### config.mk
export PLATFORM = asap7
export DESIGN_NAME = predelay_commutator
export DESIGN_NICKNAME = d
export VERILOG_FILES = /design/src/rtl/predelay_commutator.sv
export SDC_FILE = /design/constraint.sdc
export NUM_CORES = 1
export LEC_CHECK = 0
export BUFFER_PORTS_ARGS = -buffer_cell BUFx2_ASAP7_75t_R
export CAP_MARGIN = 20
export CORE_ASPECT_RATIO = 2
export CORE_MARGIN = 0.75
export CORE_UTILIZATION = 45
export CORNER = BC
export CTS_BUF_LIST = BUFx4_ASAP7_75t_R
export CTS_CLUSTER_DIAMETER = 25
export CTS_CLUSTER_SIZE = 12
export DETAILED_ROUTE_END_ITERATION = 8
export SETUP_SLACK_MARGIN = 15.0
export SLEW_MARGIN = 25
export SYNTH_ARGS = -nofsm -noshare
export SYNTH_HDL_FRONTEND = slang
export SYNTH_SLANG_ARGS = --single-unit
### constraint.sdc
# times in ps, capacitances in fF
create_clock -name CLK -period 410 [get_ports CLK]
set_clock_uncertainty 5 [all_clocks]
set_input_delay 61.5 -clock CLK [delete_from_list [all_inputs] [get_ports CLK]]
set_output_delay 61.5 -clock CLK [all_outputs]
set_load 1 [all_outputs]
### src/rtl/predelay_commutator.sv
`timescale 1ns / 1ps
`default_nettype none
// ============================================================================
// Module   : predelay_commutator
// Purpose  : Front half of an R2MDC inter-stage switch. The lower butterfly
//            output is delayed by DELAY_CYCLES accepted samples. That delayed
//            value and the undelayed upper output are then steered onto two
//            lanes. The routing flips every DELAY_CYCLES accepted samples.
// Ports    : CLK, RST (async, active-high)
//            in_valid                 - bf_out* pair present this cycle
//            bf_out0_re/_im           - upper butterfly output
//            bf_out1_re/_im           - lower butterfly output
//            cm_out0_re/_im, _valid   - commutator lane 0
//            cm_out1_re/_im, _valid   - commutator lane 1
//            cm_cross                 - routing used for current outputs
// Revision : 1.0 - initial release
// ============================================================================
module predelay_commutator #(
    parameter int DELAY_CYCLES = 16,
    parameter int DATA_W       = 16
) (
    input  logic              CLK,
    input  logic              RST,
    input  logic              in_valid,
    input  logic [DATA_W-1:0] bf_out0_re,
    input  logic [DATA_W-1:0] bf_out0_im,
    input  logic [DATA_W-1:0] bf_out1_re,
    input  logic [DATA_W-1:0] bf_out1_im,
    output logic [DATA_W-1:0] cm_out0_re,
    output logic [DATA_W-1:0] cm_out0_im,
    output logic [DATA_W-1:0] cm_out1_re,
    output logic [DATA_W-1:0] cm_out1_im,
    output logic              cm_out0_valid,
    output logic              cm_out1_valid,
    output logic              cm_cross
);

    localparam int CNT_W = (DELAY_CYCLES > 1) ? $clog2(DELAY_CYCLES) : 1;
    localparam logic [CNT_W-1:0] C_LAST = CNT_W'(DELAY_CYCLES - 1);

    // The sample counter doubles as the delay-line write pointer: both
    // advance once per accepted sample and wrap at DELAY_CYCLES-1.
    logic [CNT_W-1:0]    r_cnt;
    logic                r_cross;
    logic                r_primed;

    logic [2*DATA_W-1:0] w_upper;
    logic [2*DATA_W-1:0] w_lower;
    logic [2*DATA_W-1:0] w_delayed;
    logic                w_wrap;

    assign w_upper = {bf_out0_re, bf_out0_im};
    assign w_lower = {bf_out1_re, bf_out1_im};
    assign w_wrap  = (r_cnt == C_LAST);

    // ------------------------------------------------------------------
    // Delay line. Contents are never reset; r_primed marks them usable.
    // The entry under the pointer is read before being overwritten, which
    // yields exactly the lower sample from DELAY_CYCLES acceptances ago.
    // ------------------------------------------------------------------
    generate
        if (DELAY_CYCLES == 1) begin : g_depth_one
            logic [2*DATA_W-1:0] r_hold;

            always_ff @(posedge CLK) begin
                if (in_valid && !RST) begin
                    r_hold <= w_lower;
                end
            end

            assign w_delayed = r_hold;
        end else begin : g_depth_n
            logic [2*DATA_W-1:0] r_mem [DELAY_CYCLES];

            always_ff @(posedge CLK) begin
                if (in_valid && !RST) begin
                    r_mem[r_cnt] <= w_lower;
                end
            end

            assign w_delayed = r_mem[r_cnt];
        end
    endgenerate

    // ------------------------------------------------------------------
    // Control and registered outputs. Routing and the delayed-lane valid
    // use the switch/primed state as it stood before this edge.
    // ------------------------------------------------------------------
    always_ff @(posedge CLK or posedge RST) begin
        if (RST) begin
            r_cnt         <= '0;
            r_cross       <= 1'b0;
            r_primed      <= 1'b0;
            cm_out0_re    <= '0;
            cm_out0_im    <= '0;
            cm_out1_re    <= '0;
            cm_out1_im    <= '0;
            cm_out0_valid <= 1'b0;
            cm_out1_valid <= 1'b0;
            cm_cross      <= 1'b0;
        end else if (in_valid) begin
            if (w_wrap) begin
                r_cnt    <= '0;
                r_cross  <= ~r_cross;
                r_primed <= 1'b1;
            end else begin
                r_cnt <= r_cnt + 1'b1;
            end

            if (!r_cross) begin
                {cm_out0_re, cm_out0_im} <= w_upper;
                {cm_out1_re, cm_out1_im} <= w_delayed;
                cm_out0_valid            <= 1'b1;
                cm_out1_valid            <= r_primed;
            end else begin
                {cm_out0_re, cm_out0_im} <= w_delayed;
                {cm_out1_re, cm_out1_im} <= w_upper;
                cm_out0_valid            <= r_primed;
                cm_out1_valid            <= 1'b1;
            end
            cm_cross <= r_cross;
        end else begin
            // Idle cycle: data and cm_cross hold, only the valids drop.
            cm_out0_valid <= 1'b0;
            cm_out1_valid <= 1'b0;
        end
    end

endmodule
`default_nettype wire

==> report_table.html, run 1 <==
<table>
<tr><th>Metric</th><th>Value</th></tr>
<tr><th colspan="2">Pwr</th></tr>
<tr><td>Internal power consumption</td><td>about 7.4 mW</td></tr>
<tr><td>Switch Pwr</td><td>roughly 3.8 mW</td></tr>
<tr><td>Part of the power in combinational logic</td><td>between 40% and 50%</td></tr>
<tr><td>Static power due to leakage</td><td>226 nW</td></tr>
<tr><td>Power per cell area</td><td>27600 mW/mm^2</td></tr>
<tr><td>Power Total</td><td>~11 mW</td></tr>
<tr><td>Clock network power share</td><td>9.6%</td></tr>
<tr><td>Sequential share of power</td><td>between 40% and 50%</td></tr>
<tr><td>Maximum vdd ir drop</td><td>about 6.2 mV</td></tr>
<tr><td>Switching part of the total</td><td>between 30% and 40%</td></tr>
<tr><th colspan="2">Run status</th></tr>
<tr><td>Run status</td><td>finished clean</td></tr>
<tr><th colspan="2">Drt</th></tr>
<tr><td>Routed via count</td><td>around 26000</td></tr>
<tr><td>Average wire per cell in the routed design</td><td>between 2 and 3 um</td></tr>
<tr><td>Detail-routed via count per cell</td><td>7.48</td></tr>
<tr><td>Remaining number of nets flagged by the antenna check after routing</td><td>0</td></tr>
<tr><td>First-iteration detailed-routing DRC count</td><td>598</td></tr>
<tr><td>Wire length on M2</td><td>between 3000 and 4000 um</td></tr>
<tr><td>M4 wire length</td><td>around 560 um</td></tr>
<tr><td>DRC viols</td><td>0</td></tr>
<tr><td>DR WL M3</td><td>4910 um</td></tr>
<tr><td>Router iterations before antenna repair</td><td>4</td></tr>
<tr><td>Total routed wirelength</td><td>8830 um</td></tr>
<tr><th colspan="2">Global routing</th></tr>
<tr><td>Maximum number of pins on one net before global-route repair</td><td>98</td></tr>
<tr><td>Global Route Usage Sum</td><td>between 10% and 20%</td></tr>
<tr><td>Via count of the first global-routing pass</td><td>approximately 24000</td></tr>
<tr><td>Total overflow reported by the global router</td><td>0</td></tr>
<tr><td>Wire length of the first global-routing pass</td><td>about 13000 um</td></tr>
<tr><th colspan="2">Floorplan</th></tr>
<tr><td>Die boundary height</td><td>approximately 43 um</td></tr>
<tr><td>Horizontal die dimension</td><td>about 22 um</td></tr>
<tr><td>Number of top-level pins</td><td>around 130</td></tr>
<tr><td>Starting utilization of the core area</td><td>45.4%</td></tr>
<tr><td>Overall die area</td><td>~960 sq um</td></tr>
<tr><td>Core Region</td><td>around 860 sq um</td></tr>
<tr><td>Std-Cell Rows</td><td>153</td></tr>
<tr><th colspan="2">Timing</th></tr>
<tr><td>Setup WS post-layout</td><td>between 15 and 20 ps</td></tr>
<tr><td>Worst Max-Slew Pin Slew</td><td>~210 ps</td></tr>
<tr><td>Hold slack final</td><td>roughly 7.7 ps</td></tr>
<tr><td>Total negative slack for setup checks</td><td>0 ps</td></tr>
<tr><td>Final Setup Violations</td><td>0</td></tr>
<tr><td>FMAX</td><td>2560 MHz</td></tr>
<tr><td>Hold violation total from the final report</td><td>0</td></tr>
<tr><td>Worst max-slew margin expressed relative to the limit</td><td>approximately a third</td></tr>
<tr><td>Setup repair after global routing missed its margin</td><td>false</td></tr>
<tr><td>Max Transition Viols Final</td><td>0</td></tr>
<tr><td>Min Clock Period, post-route</td><td>391 ps</td></tr>
<tr><td>Period Utilization, post-route</td><td>a little over nine tenths</td></tr>
<tr><th colspan="2">Cells and area</th></tr>
<tr><td>Number of non-filler instances in the completed layout</td><td>approximately 3400</td></tr>
<tr><td>Final core utilization</td><td>between 40% and 50%</td></tr>
<tr><td>Register area</td><td>177 sq um</td></tr>
<tr><td>Filler Cell Count</td><td>around 4300</td></tr>
<tr><td>Ratio of cells with drive above 1 in the final layout</td><td>about a quarter</td></tr>
<tr><td>Layout Nets</td><td>3161</td></tr>
<tr><td>Synthesis-to-layout area growth</td><td>4.32%</td></tr>
<tr><td>Final instance area</td><td>around 400 sq um</td></tr>
<tr><td>Total area of multi-input combinational cells</td><td>about 170 sq um</td></tr>
<tr><td>Count of antenna diodes in the layout</td><td>0</td></tr>
<tr><th colspan="2">Setup path</th></tr>
<tr><td>Data required time at the worst endpoint</td><td>482 ps</td></tr>
<tr><td>R2r endpoint</td><td>cm_out1_re[4]</td></tr>
<tr><td>Family with the most delay on the worst path</td><td>compound AO/OA/AOI/OAI gates</td></tr>
<tr><td>Max Fanout on Critical Path</td><td>54</td></tr>
<tr><td>Critical Path AT</td><td>roughly 460 ps</td></tr>
<tr><td>Endpoint class of the critical path</td><td>register</td></tr>
<tr><td>Crit path buf inv count</td><td>2</td></tr>
<tr><td>Worst Path Class, Setup</td><td>register to register</td></tr>
<tr><td>Max stage delay on crit path</td><td>roughly 74 ps</td></tr>
<tr><td>Register-to-Register Path Depth</td><td>6</td></tr>
<tr><td>Critical path launch point type</td><td>register</td></tr>
<tr><td>Sequence of cells on the critical path</td><td>INVx2 -&gt; BUFx3 -&gt; OA211x2 -&gt; OA33x2 -&gt; AND2x2 -&gt; OA21x2</td></tr>
<tr><td>Setup slack of the worst register-to-register path</td><td>between 15 and 20 ps</td></tr>
<tr><td>Worst reg2reg startpoint</td><td>r_cnt[0]</td></tr>
<tr><td>Slowest cell on the critical path</td><td>OA211x2</td></tr>
<tr><th colspan="2">Min path</th></tr>
<tr><td>Hold worst-path end</td><td>g_depth_n.r_mem[9][1]</td></tr>
<tr><td>Path class of the lowest-slack min-delay path</td><td>input port to register</td></tr>
<tr><td>Hold path startpoint</td><td>bf_out1_im[1]</td></tr>
<tr><td>Number of stages on the worst hold path</td><td>2</td></tr>
<tr><th colspan="2">Clocking</th></tr>
<tr><td>Clock buffer count from CTS</td><td>54</td></tr>
<tr><td>Deepest level of the CTS H-tree</td><td>2</td></tr>
<tr><td>Number of sinks handled by clock tree synthesis</td><td>585</td></tr>
<tr><td>Clock latency of the later-clocked register in the worst-skew pair</td><td>between 80 and 90 ps</td></tr>
<tr><td>TritonCTS clock tree</td><td>done</td></tr>
<tr><td>Post-CTS Setup Inserts</td><td>0</td></tr>
<tr><td>Clock tree buffer depth</td><td>3</td></tr>
<tr><td>Clock input transition at the sequential cells of the worst setup and hold paths</td><td>20 ps</td></tr>
<tr><td>Master cell of the clock root buffer</td><td>BUFx4</td></tr>
<tr><th colspan="2">Yosys</th></tr>
<tr><td>YS warnings</td><td>1</td></tr>
<tr><td>Cells after Synth</td><td>2977</td></tr>
<tr><td>Library cell with the largest summed area after synthesis</td><td>DFFHQNx1</td></tr>
<tr><td>Sequential area share after synthesis</td><td>45.5%</td></tr>
<tr><td>Distinct cells, synth</td><td>26</td></tr>
<tr><td>Number of register bits inferred by synthesis</td><td>about 600</td></tr>
<tr><td>Post-synthesis instance area</td><td>around 390 sq um</td></tr>
<tr><td>Share of the synthesized area in the top cell type</td><td>38.4%</td></tr>
<tr><td>Top cells by area in the synthesized netlist</td><td>DFFHQNx1, AO21x1, NOR2x1, OA211x2, DFFASRHQNx1</td></tr>
<tr><td>Post-Syn Area per Cell</td><td>0.131 sq um</td></tr>
<tr><th colspan="2">Place</th></tr>
<tr><td>DP Area</td><td>395 sq um</td></tr>
<tr><td>Placer congestion estimate</td><td>0.550</td></tr>
<tr><td>Detail Placement HPWL</td><td>between 5000 and 6000 um</td></tr>
<tr><td>Port-buffer cells</td><td>around 130</td></tr>
<tr><td>Total placed cells including tap cells</td><td>between 3000 and 4000</td></tr>
<tr><td>Minimum setup slack after placement</td><td>~57 ps</td></tr>
<tr><th colspan="2">Job</th></tr>
<tr><td>Maximum capacitance violations</td><td>0</td></tr>
</table>
[how the worst max path moves through the flow]
stage	start	depth (start not counted)	end	slack [ps]
2_1_floorplan	RST	6	g_depth_n.r_mem[9][10]	46
3_3_place_gp	r_cnt[0]	6	cm_out0_im[9]	79
3_5_place_dp	r_cnt[0]	6	cm_out1_re[4]	57
4_1_cts	r_cnt[0]	6	cm_out1_re[4]	51
5_1_grt	r_cnt[0]	6	cm_out1_re[4]	19
6_report	r_cnt[0]	6	cm_out1_re[4]	19
[kinds of logic after synthesis]
kind of cell	count (synthesis)	synth area share, %
AO/OA/AOI/OAI	965	25.8
XOR/XNOR	4	0.165
buffers and inverters	590	9.71
flip-flops	585	45.5
other	1	0.0112
AND/OR/NAND/NOR	832	18.8
[final cells by class]
| class | instances | share of cell area [%] |
|---|---|---|
| tie cells | 73 | 0.787 |
| clock buffers | 69 | 1.73 |
| repair buffers | 249 | 5.12 |
| well taps | 306 | 2.20 |
| flip-flops and latches | 585 | 43.6 |
| multi-input cells | 1801 | 43.0 |
| inverters | 330 | 3.57 |
| clock inverters | 1 | 0.0144 |
[timing repair]
item	4_1_cts	5_1_grt
endpoints found under the hold margin	171	8
resized for setup	0	0
hold buffers	47	4
[placed cells by master (no fill, tap or decap)]
| cell type | instances |
|---|---|
| BUFx4 | 69 |
| TIEHIx1 | 73 |
| NOR2x1 | 513 |
| NAND2x1 | 261 |
| AND3x2 | 6 |
| INVx2 | 4 |
| NAND2x2 | 1 |
| NOR2x2 | 8 |
| INVx1 | 327 |
| OR4x1 | 2 |
| AOI21x1 | 2 |
| BUFx6f | 25 |
| AND4x1 | 2 |
| AO21x1 | 513 |
| AND2x2 | 34 |
| BUFx2 | 184 |
| OA211x2 | 256 |
| OA22x2 | 64 |
| DFFASRHQNx1 | 73 |
| OR2x2 | 3 |
| BUFx3 | 39 |
| XNOR2x2 | 4 |
| BUFx16f | 1 |
| OR3x1 | 2 |
| OA21x2 | 66 |
| OA33x2 | 63 |
| DFFHQNx1 | 512 |
| OAI21x1 | 1 |
[metal layers]
| metal | track usage [%] | part of all wire (%) | vias to the layer above |
|---|---|---|---|
| M3 | 25.8 | 56 | 1099 |
| M7 | 0 | 0 | - |
| M2 | 22.2 | 36 | 14300 |
| M6 | 0 | 0 | 0 |
| M5 | 2.20 | 2.3 | 0 |
| M4 | 1.69 | 6.3 | 142 |
| M1 | - | - | 10000 |
[worst reg2reg max path: stages, from the launching register on]
cell         delay, ps
DFFASRHQNx1         74
INVx2               47
BUFx3               51
OA211x2            138
OA33x2              31
AND2x2              20
OA21x2              20
[synthesized netlist by cell type, drive strengths merged]
master,n
AND2,34
AND3,6
AND4,2
AO21,513
AOI21,2
BUF,260
DFFASRHQN,73
DFFHQN,512
INV,330
NAND2,262
NOR2,521
OA21,66
OA211,256
OA22,64
OA33,63
OAI21,1
OR2,3
OR3,2
OR4,2
TIEHI,1
XNOR2,4
[flip-flops by register name, indices dropped and copies added (netlist names)]
name and flops:
r_primed 1, cm_cross 1, r_cnt 4, g_depth_n.r_mem 512, cm_out0_valid 1, cm_out1_im 16
cm_out1_valid 1, cm_out0_im 16, cm_out0_re 16, cm_out1_re 16, r_cross 1
[power groups by stage]
stage | registers, mW | clock network (mW) | logic [mW]
after floorplan | 5.00 | 0 | 4.53
after global placement | 5.09 | 0 | 5.05
after detailed placement | 5.10 | 0 | 5.09
after CTS | 5.01 | 1.10 | 5.12
after global routing | 5.07 | 1.15 | 5.36
final | 5.01 | 1.08 | 5.13
No activity file was read; power rests on OpenSTA's default activity.
==> inputs of run 2 (changes only) <==
clock period = 500 ps   (was 410 ps; I/O delays follow)
==> run 2 against run 1 <==
Compared with the run above:
- core utilization decreased by 0.60 points
- largest cell class unchanged
- critical path type unchanged
- die area stayed put
- combinational power fell by 18%
- largest power group unchanged
- critical endpoint is now g_depth_n.r_mem[11][2]
==> report_table.html, run 2 (synthesis results as in run 1) <==
<table>
<tr><th>Metric</th><th>Value</th></tr>
<tr><th colspan="2">Floorplan</th></tr>
<tr><td>Std-Cell Rows</td><td>153 (unchanged)</td></tr>
<tr><td>Starting utilization of the core area</td><td>45.4% (unchanged)</td></tr>
<tr><td>Horizontal die dimension</td><td>22.3 um (unchanged)</td></tr>
<tr><td>Number of top-level pins</td><td>134 (unchanged)</td></tr>
<tr><td>Die boundary height</td><td>43.1 um (unchanged)</td></tr>
<tr><td>Overall die area</td><td>960 sq um (unchanged)</td></tr>
<tr><td>Core Region</td><td>857 sq um (unchanged)</td></tr>
<tr><th colspan="2">Pwr</th></tr>
<tr><td>Power per cell area</td><td>23000 mW/mm^2 (was 27600 mW/mm^2)</td></tr>
<tr><td>Clock network power share</td><td>9.6% (about the same)</td></tr>
<tr><td>Switching part of the total</td><td>34.0% (about the same)</td></tr>
<tr><td>Sequential share of power</td><td>44.5% (was 44.7%)</td></tr>
<tr><td>Maximum vdd ir drop</td><td>6.48 mV (was 6.20 mV)</td></tr>
<tr><td>Static power due to leakage</td><td>222 nW (was 226 nW)</td></tr>
<tr><td>Internal power consumption</td><td>6.08 mW (was 7.41 mW)</td></tr>
<tr><td>Part of the power in combinational logic</td><td>45.9% (was 45.7%)</td></tr>
<tr><td>Switch Pwr</td><td>3.13 mW (was 3.81 mW)</td></tr>
<tr><th colspan="2">Place</th></tr>
<tr><td>DP Area</td><td>393 sq um (was 395 sq um)</td></tr>
<tr><td>Detail Placement HPWL</td><td>5660 um (was 5740 um)</td></tr>
<tr><td>Placer congestion estimate</td><td>0.566 (was 0.550)</td></tr>
<tr><td>Port-buffer cells</td><td>133 (unchanged)</td></tr>
<tr><td>Minimum setup slack after placement</td><td>128 ps (was 57.3 ps)</td></tr>
<tr><th colspan="2">Job</th></tr>
<tr><td>Maximum capacitance violations</td><td>0 (unchanged)</td></tr>
<tr><th colspan="2">Setup path</th></tr>
<tr><td>Register-to-Register Path Depth</td><td>6 (unchanged)</td></tr>
<tr><td>Data required time at the worst endpoint</td><td>566 ps (was 482 ps)</td></tr>
<tr><td>Worst reg2reg startpoint</td><td>r_cnt[3] (was r_cnt[0])</td></tr>
<tr><td>Critical path launch point type</td><td>register (unchanged)</td></tr>
<tr><td>Worst Path Class, Setup</td><td>register to register (unchanged)</td></tr>
<tr><td>R2r endpoint</td><td>g_depth_n.r_mem[11][2] (was cm_out1_re[4])</td></tr>
<tr><td>Endpoint class of the critical path</td><td>register (unchanged)</td></tr>
<tr><td>Setup slack of the worst register-to-register path</td><td>138 ps (was 19 ps)</td></tr>
<tr><td>Critical Path AT</td><td>429 ps (was 462 ps)</td></tr>
<tr><td>Max Fanout on Critical Path</td><td>36 (was 54)</td></tr>
<tr><th colspan="2">Drt</th></tr>
<tr><td>Average wire per cell in the routed design</td><td>2.61 um (was 2.59 um)</td></tr>
<tr><td>Routed via count</td><td>25300 (was 25500)</td></tr>
<tr><td>Total routed wirelength</td><td>8770 um (was 8830 um)</td></tr>
<tr><td>DRC viols</td><td>0 (unchanged)</td></tr>
<tr><td>Router iterations before antenna repair</td><td>4 (unchanged)</td></tr>
<tr><td>Remaining number of nets flagged by the antenna check after routing</td><td>0 (unchanged)</td></tr>
<tr><td>Detail-routed via count per cell</td><td>7.53 (was 7.48)</td></tr>
<tr><td>First-iteration detailed-routing DRC count</td><td>660 (was 598)</td></tr>
<tr><th colspan="2">Timing</th></tr>
<tr><td>Hold violation total from the final report</td><td>0 (unchanged)</td></tr>
<tr><td>Setup WS post-layout</td><td>138 ps (was 19.2 ps)</td></tr>
<tr><td>Worst Max-Slew Pin Slew</td><td>262 ps (was 214 ps)</td></tr>
<tr><td>Min Clock Period, post-route</td><td>362 ps (was 391 ps)</td></tr>
<tr><td>Final Setup Violations</td><td>0 (unchanged)</td></tr>
<tr><td>Hold slack final</td><td>13.6 ps (was 7.66 ps)</td></tr>
<tr><td>Period Utilization, post-route</td><td>72.5% (was 95.3%)</td></tr>
<tr><td>Total negative slack for setup checks</td><td>0 ps (unchanged)</td></tr>
<tr><td>Setup repair after global routing missed its margin</td><td>false (unchanged)</td></tr>
<tr><td>FMAX</td><td>2760 MHz (was 2560 MHz)</td></tr>
<tr><td>Max Transition Viols Final</td><td>0 (unchanged)</td></tr>
<tr><td>Worst max-slew margin expressed relative to the limit</td><td>18.2% (was 33.3%)</td></tr>
<tr><th colspan="2">Clocking</th></tr>
<tr><td>Clock input transition at the sequential cells of the worst setup and hold paths</td><td>20 ps (about the same)</td></tr>
<tr><td>Hold_buf cts</td><td>2 (was 47)</td></tr>
<tr><td>Deepest level of the CTS H-tree</td><td>2 (unchanged)</td></tr>
<tr><td>Clock tree buffer depth</td><td>3 (unchanged)</td></tr>
<tr><td># resized after CTS</td><td>0 (unchanged)</td></tr>
<tr><td>Post-CTS Setup Inserts</td><td>0 (unchanged)</td></tr>
<tr><td>TritonCTS clock tree</td><td>done (unchanged)</td></tr>
<tr><td>Number of sinks handled by clock tree synthesis</td><td>585 (unchanged)</td></tr>
<tr><td>Clock latency of the later-clocked register in the worst-skew pair</td><td>82 ps (about the same)</td></tr>
<tr><td>Clock buffer count from CTS</td><td>54 (unchanged)</td></tr>
<tr><td>Master cell of the clock root buffer</td><td>BUFx4 (unchanged)</td></tr>
<tr><th colspan="2">Min path</th></tr>
<tr><td>Number of stages on the worst hold path</td><td>3 (was 2)</td></tr>
<tr><td>Hold worst-path end</td><td>cm_out0_re[4] (was g_depth_n.r_mem[9][1])</td></tr>
<tr><td>Hold path startpoint</td><td>bf_out0_re[4] (was bf_out1_im[1])</td></tr>
<tr><td>Path class of the lowest-slack min-delay path</td><td>input port to register (unchanged)</td></tr>
<tr><th colspan="2">Cells and area</th></tr>
<tr><td>Count of antenna diodes in the layout</td><td>0 (unchanged)</td></tr>
<tr><td>Final instance area</td><td>401 sq um (was 406 sq um)</td></tr>
<tr><td>Leading cell types in the layout, fill and taps excluded</td><td>NOR2x1, AO21x1, DFFHQNx1, INVx1, NAND2x1 (unchanged)</td></tr>
<tr><td>Largest register by flop count</td><td>g_depth_n.r_mem (unchanged)</td></tr>
<tr><td>Layout Nets</td><td>3101 (was 3161)</td></tr>
<tr><td>Synthesis-to-layout area growth</td><td>3.01% (was 4.32%)</td></tr>
<tr><td>Ratio of cells with drive above 1 in the final layout</td><td>25.2% (was 26.6%)</td></tr>
<tr><td>Final core utilization</td><td>46.8% (was 47.4%)</td></tr>
<tr><td>Number of flip-flops in the largest register</td><td>512 (unchanged)</td></tr>
<tr><th colspan="2">Global routing</th></tr>
<tr><td>Via count of the first global-routing pass</td><td>23000 (was 23500)</td></tr>
<tr><td>Total overflow reported by the global router</td><td>0 (unchanged)</td></tr>
<tr><td>Global Route Usage Sum</td><td>10.8% (about the same)</td></tr>
<tr><td>Wire length of the first global-routing pass</td><td>13000 um (was 13200 um)</td></tr>
<tr><td>Maximum number of pins on one net before global-route repair</td><td>134 (was 98)</td></tr>
<tr><th colspan="2">Run status</th></tr>
<tr><td>Run status</td><td>finished clean (unchanged)</td></tr>
</table>
-- run 2: cell count changes in the layout (fill, tap and decap cells not counted), sizes merged --
cell  previous run  this run
INV            331       332
BUF            318       258
-- run 2: metrics by stage --
step	total power, mW	cells
after global routing	9.50	3355
after global placement	8.32	3281
after CTS	9.20	3354
after detailed placement	8.36	3281
after floorplan	7.82	3049
final	9.21	3355
-- run 2: layout make-up --
cell class,instances,area (sq um)
clock inverter,2,0.117
inverter,330,14.5
timing repair buffer,189,15.6
tie,73,3.19
sequential,585,177
tap,306,8.92
clock buffer,69,7.04
fill,4247,456
multi-input combinational,1801,174
-- run 2: per-layer routing --
layer	vias up	global-route usage, %	routed length, um
M7	-	0	0
M6	0	0	0
M5	0	2.46	247
M4	154	1.72	563
M3	1103	25.4	4840
M2	14100	22.1	3120
M1	9884	-	-
-- run 2: worst max path at each step --
| stage | from | to | slack, ps |
|---|---|---|---|
| 2_1_floorplan | RST | g_depth_n.r_mem[9][10] | 122 |
| 3_3_place_gp | in_valid | g_depth_n.r_mem[9][20] | 133 |
| 3_5_place_dp | in_valid | g_depth_n.r_mem[9][22] | 128 |
| 4_1_cts | r_cnt[3] | g_depth_n.r_mem[11][2] | 144 |
| 5_1_grt | r_cnt[3] | g_depth_n.r_mem[11][2] | 133 |
| 6_report | r_cnt[3] | g_depth_n.r_mem[11][2] | 138 |
-- run 2: power by group through the flow --
stage,logic (mW),registers [mW],clock network [mW]
final,4.22,4.10,0.886
after global routing,4.40,4.15,0.948
after CTS,4.20,4.10,0.900
after detailed placement,4.18,4.17,0
after global placement,4.15,4.17,0
after floorplan,3.72,4.10,0
-- run 2: worst max-delay path: stages, from the launching register on --
cell and delay [ps]:
DFFASRHQNx1 66, INVx1 25, NAND2x1 74, NOR2x2 76
BUFx6f 40, NOR2x1 16, AO21x1 14
==> inputs of run 3 (changes only) <==
clock period = 369 ps   (was 500 ps; I/O delays follow)
==> run 3 against run 2 <==
Compared with the run above:
- sequential share of layout area decreased by 1.0 points
- via count is 3.9% higher
- combinational power increased by 36%
- critical path depth increased by 1
- die area stayed put
- count of clock-buffer cells in the layout grew 2
- design area is 2.4% higher
- maximum frequency rose by 17%
- core utilization is 1.1 points higher
- critical path type unchanged
- critical endpoint is now cm_out0_re[14]
==> report_table.html, run 3 (synthesis results as in run 1) <==
<table>
<tr><th>Metric</th><th>Value</th></tr>
<tr><th colspan="2">Clocking</th></tr>
<tr><td># resized after CTS</td><td>0 (unchanged)</td></tr>
<tr><td>Clock buffer count from CTS</td><td>54 (unchanged)</td></tr>
<tr><td>Clock input transition at the sequential cells of the worst setup and hold paths</td><td>20 ps (about the same)</td></tr>
<tr><td>TritonCTS clock tree</td><td>done (unchanged)</td></tr>
<tr><td>Deepest level of the CTS H-tree</td><td>2 (unchanged)</td></tr>
<tr><td>Clock tree buffer depth</td><td>3 (unchanged)</td></tr>
<tr><td>Hold_buf cts</td><td>100 (was 2)</td></tr>
<tr><td>Master cell of the clock root buffer</td><td>BUFx4 (unchanged)</td></tr>
<tr><td>Number of sinks handled by clock tree synthesis</td><td>585 (unchanged)</td></tr>
<tr><td>Clock latency of the later-clocked register in the worst-skew pair</td><td>83 ps (was 82 ps)</td></tr>
<tr><td>Post-CTS Setup Inserts</td><td>0 (unchanged)</td></tr>
<tr><th colspan="2">Cells and area</th></tr>
<tr><td>Number of flip-flops in the largest register</td><td>512 (unchanged)</td></tr>
<tr><td>Count of antenna diodes in the layout</td><td>0 (unchanged)</td></tr>
<tr><td>Ratio of cells with drive above 1 in the final layout</td><td>28.1% (was 25.2%)</td></tr>
<tr><td>Leading cell types in the layout, fill and taps excluded</td><td>NOR2x1, AO21x1, DFFHQNx1, INVx1, NAND2x1 (unchanged)</td></tr>
<tr><td>Largest register by flop count</td><td>g_depth_n.r_mem (unchanged)</td></tr>
<tr><td>Synthesis-to-layout area growth</td><td>5.48% (was 3.01%)</td></tr>
<tr><td>Layout Nets</td><td>3221 (was 3101)</td></tr>
<tr><td>Number of non-filler instances in the completed layout</td><td>3477 (was 3355)</td></tr>
<tr><td>Filler Cell Count</td><td>4341 (was 4247)</td></tr>
<tr><th colspan="2">Job</th></tr>
<tr><td>Maximum capacitance violations</td><td>0 (unchanged)</td></tr>
<tr><th colspan="2">Pwr</th></tr>
<tr><td>Power Total</td><td>12.5 mW (was 9.21 mW)</td></tr>
<tr><td>Static power due to leakage</td><td>229 nW (was 222 nW)</td></tr>
<tr><td>Power per cell area</td><td>30500 mW/mm^2 (was 23000 mW/mm^2)</td></tr>
<tr><td>Maximum vdd ir drop</td><td>7.66 mV (was 6.48 mV)</td></tr>
<tr><th colspan="2">Min path</th></tr>
<tr><td>Number of stages on the worst hold path</td><td>4 (was 3)</td></tr>
<tr><td>Path class of the lowest-slack min-delay path</td><td>input port to register (unchanged)</td></tr>
<tr><th colspan="2">Global routing</th></tr>
<tr><td>Maximum number of pins on one net before global-route repair</td><td>96 (was 134)</td></tr>
<tr><td>Global Route Usage Sum</td><td>11.4% (was 10.8%)</td></tr>
<tr><td>Via count of the first global-routing pass</td><td>23800 (was 23000)</td></tr>
<tr><td>Total overflow reported by the global router</td><td>0 (unchanged)</td></tr>
<tr><td>Wire length of the first global-routing pass</td><td>13800 um (was 13000 um)</td></tr>
<tr><th colspan="2">Drt</th></tr>
<tr><td>DRC viols</td><td>0 (unchanged)</td></tr>
<tr><td>Average wire per cell in the routed design</td><td>2.68 um (was 2.61 um)</td></tr>
<tr><td>Uppermost metal layer occupied by signal nets</td><td>M5 (unchanged)</td></tr>
<tr><td>Routed via count</td><td>26200 (was 25300)</td></tr>
<tr><td>Detail-routed via count per cell</td><td>7.55 (was 7.53)</td></tr>
<tr><td>Router iterations before antenna repair</td><td>4 (unchanged)</td></tr>
<tr><td>M4 wire length</td><td>650 um (was 563 um)</td></tr>
<tr><td>First-iteration detailed-routing DRC count</td><td>728 (was 660)</td></tr>
<tr><td>Wire length on M2</td><td>3290 um (was 3120 um)</td></tr>
<tr><td>DR WL M3</td><td>5160 um (was 4840 um)</td></tr>
<tr><td>Remaining number of nets flagged by the antenna check after routing</td><td>0 (unchanged)</td></tr>
<tr><td>Total routed wirelength</td><td>9330 um (was 8770 um)</td></tr>
<tr><th colspan="2">Setup path</th></tr>
<tr><td>Number of cells on the critical path</td><td>7 (was 6)</td></tr>
<tr><td>Endpoint class of the critical path</td><td>register (unchanged)</td></tr>
<tr><td>Max stage delay on crit path</td><td>60 ps (was 76 ps)</td></tr>
<tr><td>Data required time at the worst endpoint</td><td>433 ps (was 566 ps)</td></tr>
<tr><td>Worst Path Class, Setup</td><td>register to register (unchanged)</td></tr>
<tr><td>Max Fanout on Critical Path</td><td>69 (was 36)</td></tr>
<tr><td>Critical Path AT</td><td>372 ps (was 429 ps)</td></tr>
<tr><td>Crit path buf inv count</td><td>2 (unchanged)</td></tr>
<tr><td>Critical path launch point type</td><td>register (unchanged)</td></tr>
<tr><td>Sequence of cells on the critical path</td><td>BUFx3 -&gt; BUFx6f -&gt; NAND2x1 -&gt; OA211x2 -&gt; OA33x2 -&gt; AND2x2 -&gt; OA21x2 (was INVx1 -&gt; NAND2x1 -&gt; NOR2x2 -&gt; BUFx6f -&gt; NOR2x1 -&gt; AO21x1)</td></tr>
<tr><td>Family with the most delay on the worst path</td><td>compound AO/OA/AOI/OAI gates (was simple AND/OR/NAND/NOR gates)</td></tr>
<tr><td>Register-to-Register Path Depth</td><td>7 (was 6)</td></tr>
<tr><td>Slowest cell on the critical path</td><td>DFFASRHQNx1 (was NOR2x2)</td></tr>
<tr><th colspan="2">Run status</th></tr>
<tr><td>Run status</td><td>finished clean (unchanged)</td></tr>
<tr><th colspan="2">Timing</th></tr>
<tr><td>Max Transition Viols Final</td><td>0 (unchanged)</td></tr>
<tr><td>Min Clock Period, post-route</td><td>309 ps (was 362 ps)</td></tr>
<tr><td>Total negative slack for setup checks</td><td>0 ps (unchanged)</td></tr>
<tr><td>FMAX</td><td>3240 MHz (was 2760 MHz)</td></tr>
<tr><td>Setup repair after global routing missed its margin</td><td>false (unchanged)</td></tr>
<tr><td>Period Utilization, post-route</td><td>83.7% (was 72.5%)</td></tr>
<tr><td>Hold violation total from the final report</td><td>0 (unchanged)</td></tr>
<tr><td>Setup WS post-layout</td><td>60.1 ps (was 138 ps)</td></tr>
<tr><td>Worst max-slew margin expressed relative to the limit</td><td>29.0% (was 18.2%)</td></tr>
<tr><td>Worst Max-Slew Pin Slew</td><td>227 ps (was 262 ps)</td></tr>
<tr><td>Final Setup Violations</td><td>0 (unchanged)</td></tr>
<tr><th colspan="2">Floorplan</th></tr>
<tr><td>Core Region</td><td>857 sq um (unchanged)</td></tr>
<tr><td>Number of top-level pins</td><td>134 (unchanged)</td></tr>
<tr><td>Die boundary height</td><td>43.1 um (unchanged)</td></tr>
<tr><td>Std-Cell Rows</td><td>153 (unchanged)</td></tr>
<tr><td>Horizontal die dimension</td><td>22.3 um (unchanged)</td></tr>
<tr><td>Starting utilization of the core area</td><td>45.4% (unchanged)</td></tr>
<tr><td>Overall die area</td><td>960 sq um (unchanged)</td></tr>
<tr><th colspan="2">Place</th></tr>
<tr><td>Port-buffer cells</td><td>133 (unchanged)</td></tr>
<tr><td>Detail Placement HPWL</td><td>6030 um (was 5660 um)</td></tr>
<tr><td>Minimum setup slack after placement</td><td>83.4 ps (was 128 ps)</td></tr>
<tr><td>Placer congestion estimate</td><td>0.555 (was 0.566)</td></tr>
<tr><td>Total placed cells including tap cells</td><td>3302 (was 3281)</td></tr>
</table>
==> run 3: cell count changes in the layout (fill, tap and decap cells not counted), sizes merged <==
cell | previous run | this run
BUF | 258 | 380
==> run 3: metrics by stage <==
stage	hold slack (ps)	area, sq um	utilization (%)
after detailed placement	38.0	396	46.2
after floorplan	35.2	392	-
final	9.44	410	47.9
after global placement	37.8	396	46.2
after global routing	0.463	410	47.9
after CTS	0.498	410	47.9
==> run 3: worst reg2reg max path, stage delays in order (launching register included) <==
cell	delay, ps
DFFASRHQNx1	60
BUFx3	32
BUFx6f	31
NAND2x1	78
OA211x2	24
OA33x2	20
AND2x2	22
OA21x2	24
==> run 3: path summary, 6_finish.rpt <==
kind | start | endpoint | slack (ps)
max | r_cnt[1] | cm_out0_re[14] | 60
max reg2reg | r_cnt[1] | cm_out0_re[14] | 60
max in group asynchronous | RST | cm_out0_im[4] | 240
min in group asynchronous | RST | cm_out0_im[0] | 18
min | bf_out0_re[3] | cm_out1_re[3] | 9
min reg2reg | r_primed | r_primed | 39
==> run 3: cell type report <==
| type | instances | area [sq um] | share of cell area, % |
|---|---|---|---|
| clock inverters | 2 | 0.117 | 0.0284 |
| multi-input cells | 1801 | 174 | 42.5 |
| inverters | 330 | 14.5 | 3.53 |
| clock buffers | 71 | 7.25 | 1.77 |
| tie cells | 73 | 3.19 | 0.778 |
| repair buffers | 309 | 25.0 | 6.09 |
| well taps | 306 | 8.92 | 2.17 |
| flip-flops and latches | 585 | 177 | 43.1 |
==> run 3: routing by layer <==
metal  vias to the layer above  global-route usage, %
M5                           0                   2.14
M1                       10100                      -
M4                         165                   1.75
M7                           -                      0
M6                           0                      0
M3                        1298                   27.2
M2                       14700                   23.7
==> run 3: report_power, final <==
group,switching [mW],leakage (nW),internal (mW),total [mW]
clock,0.759,5.47,0.459,1.22
sequential,0.937,84.5,4.62,5.56
combinational,2.59,139,3.17,5.75
total,4.28,229,8.25,12.5
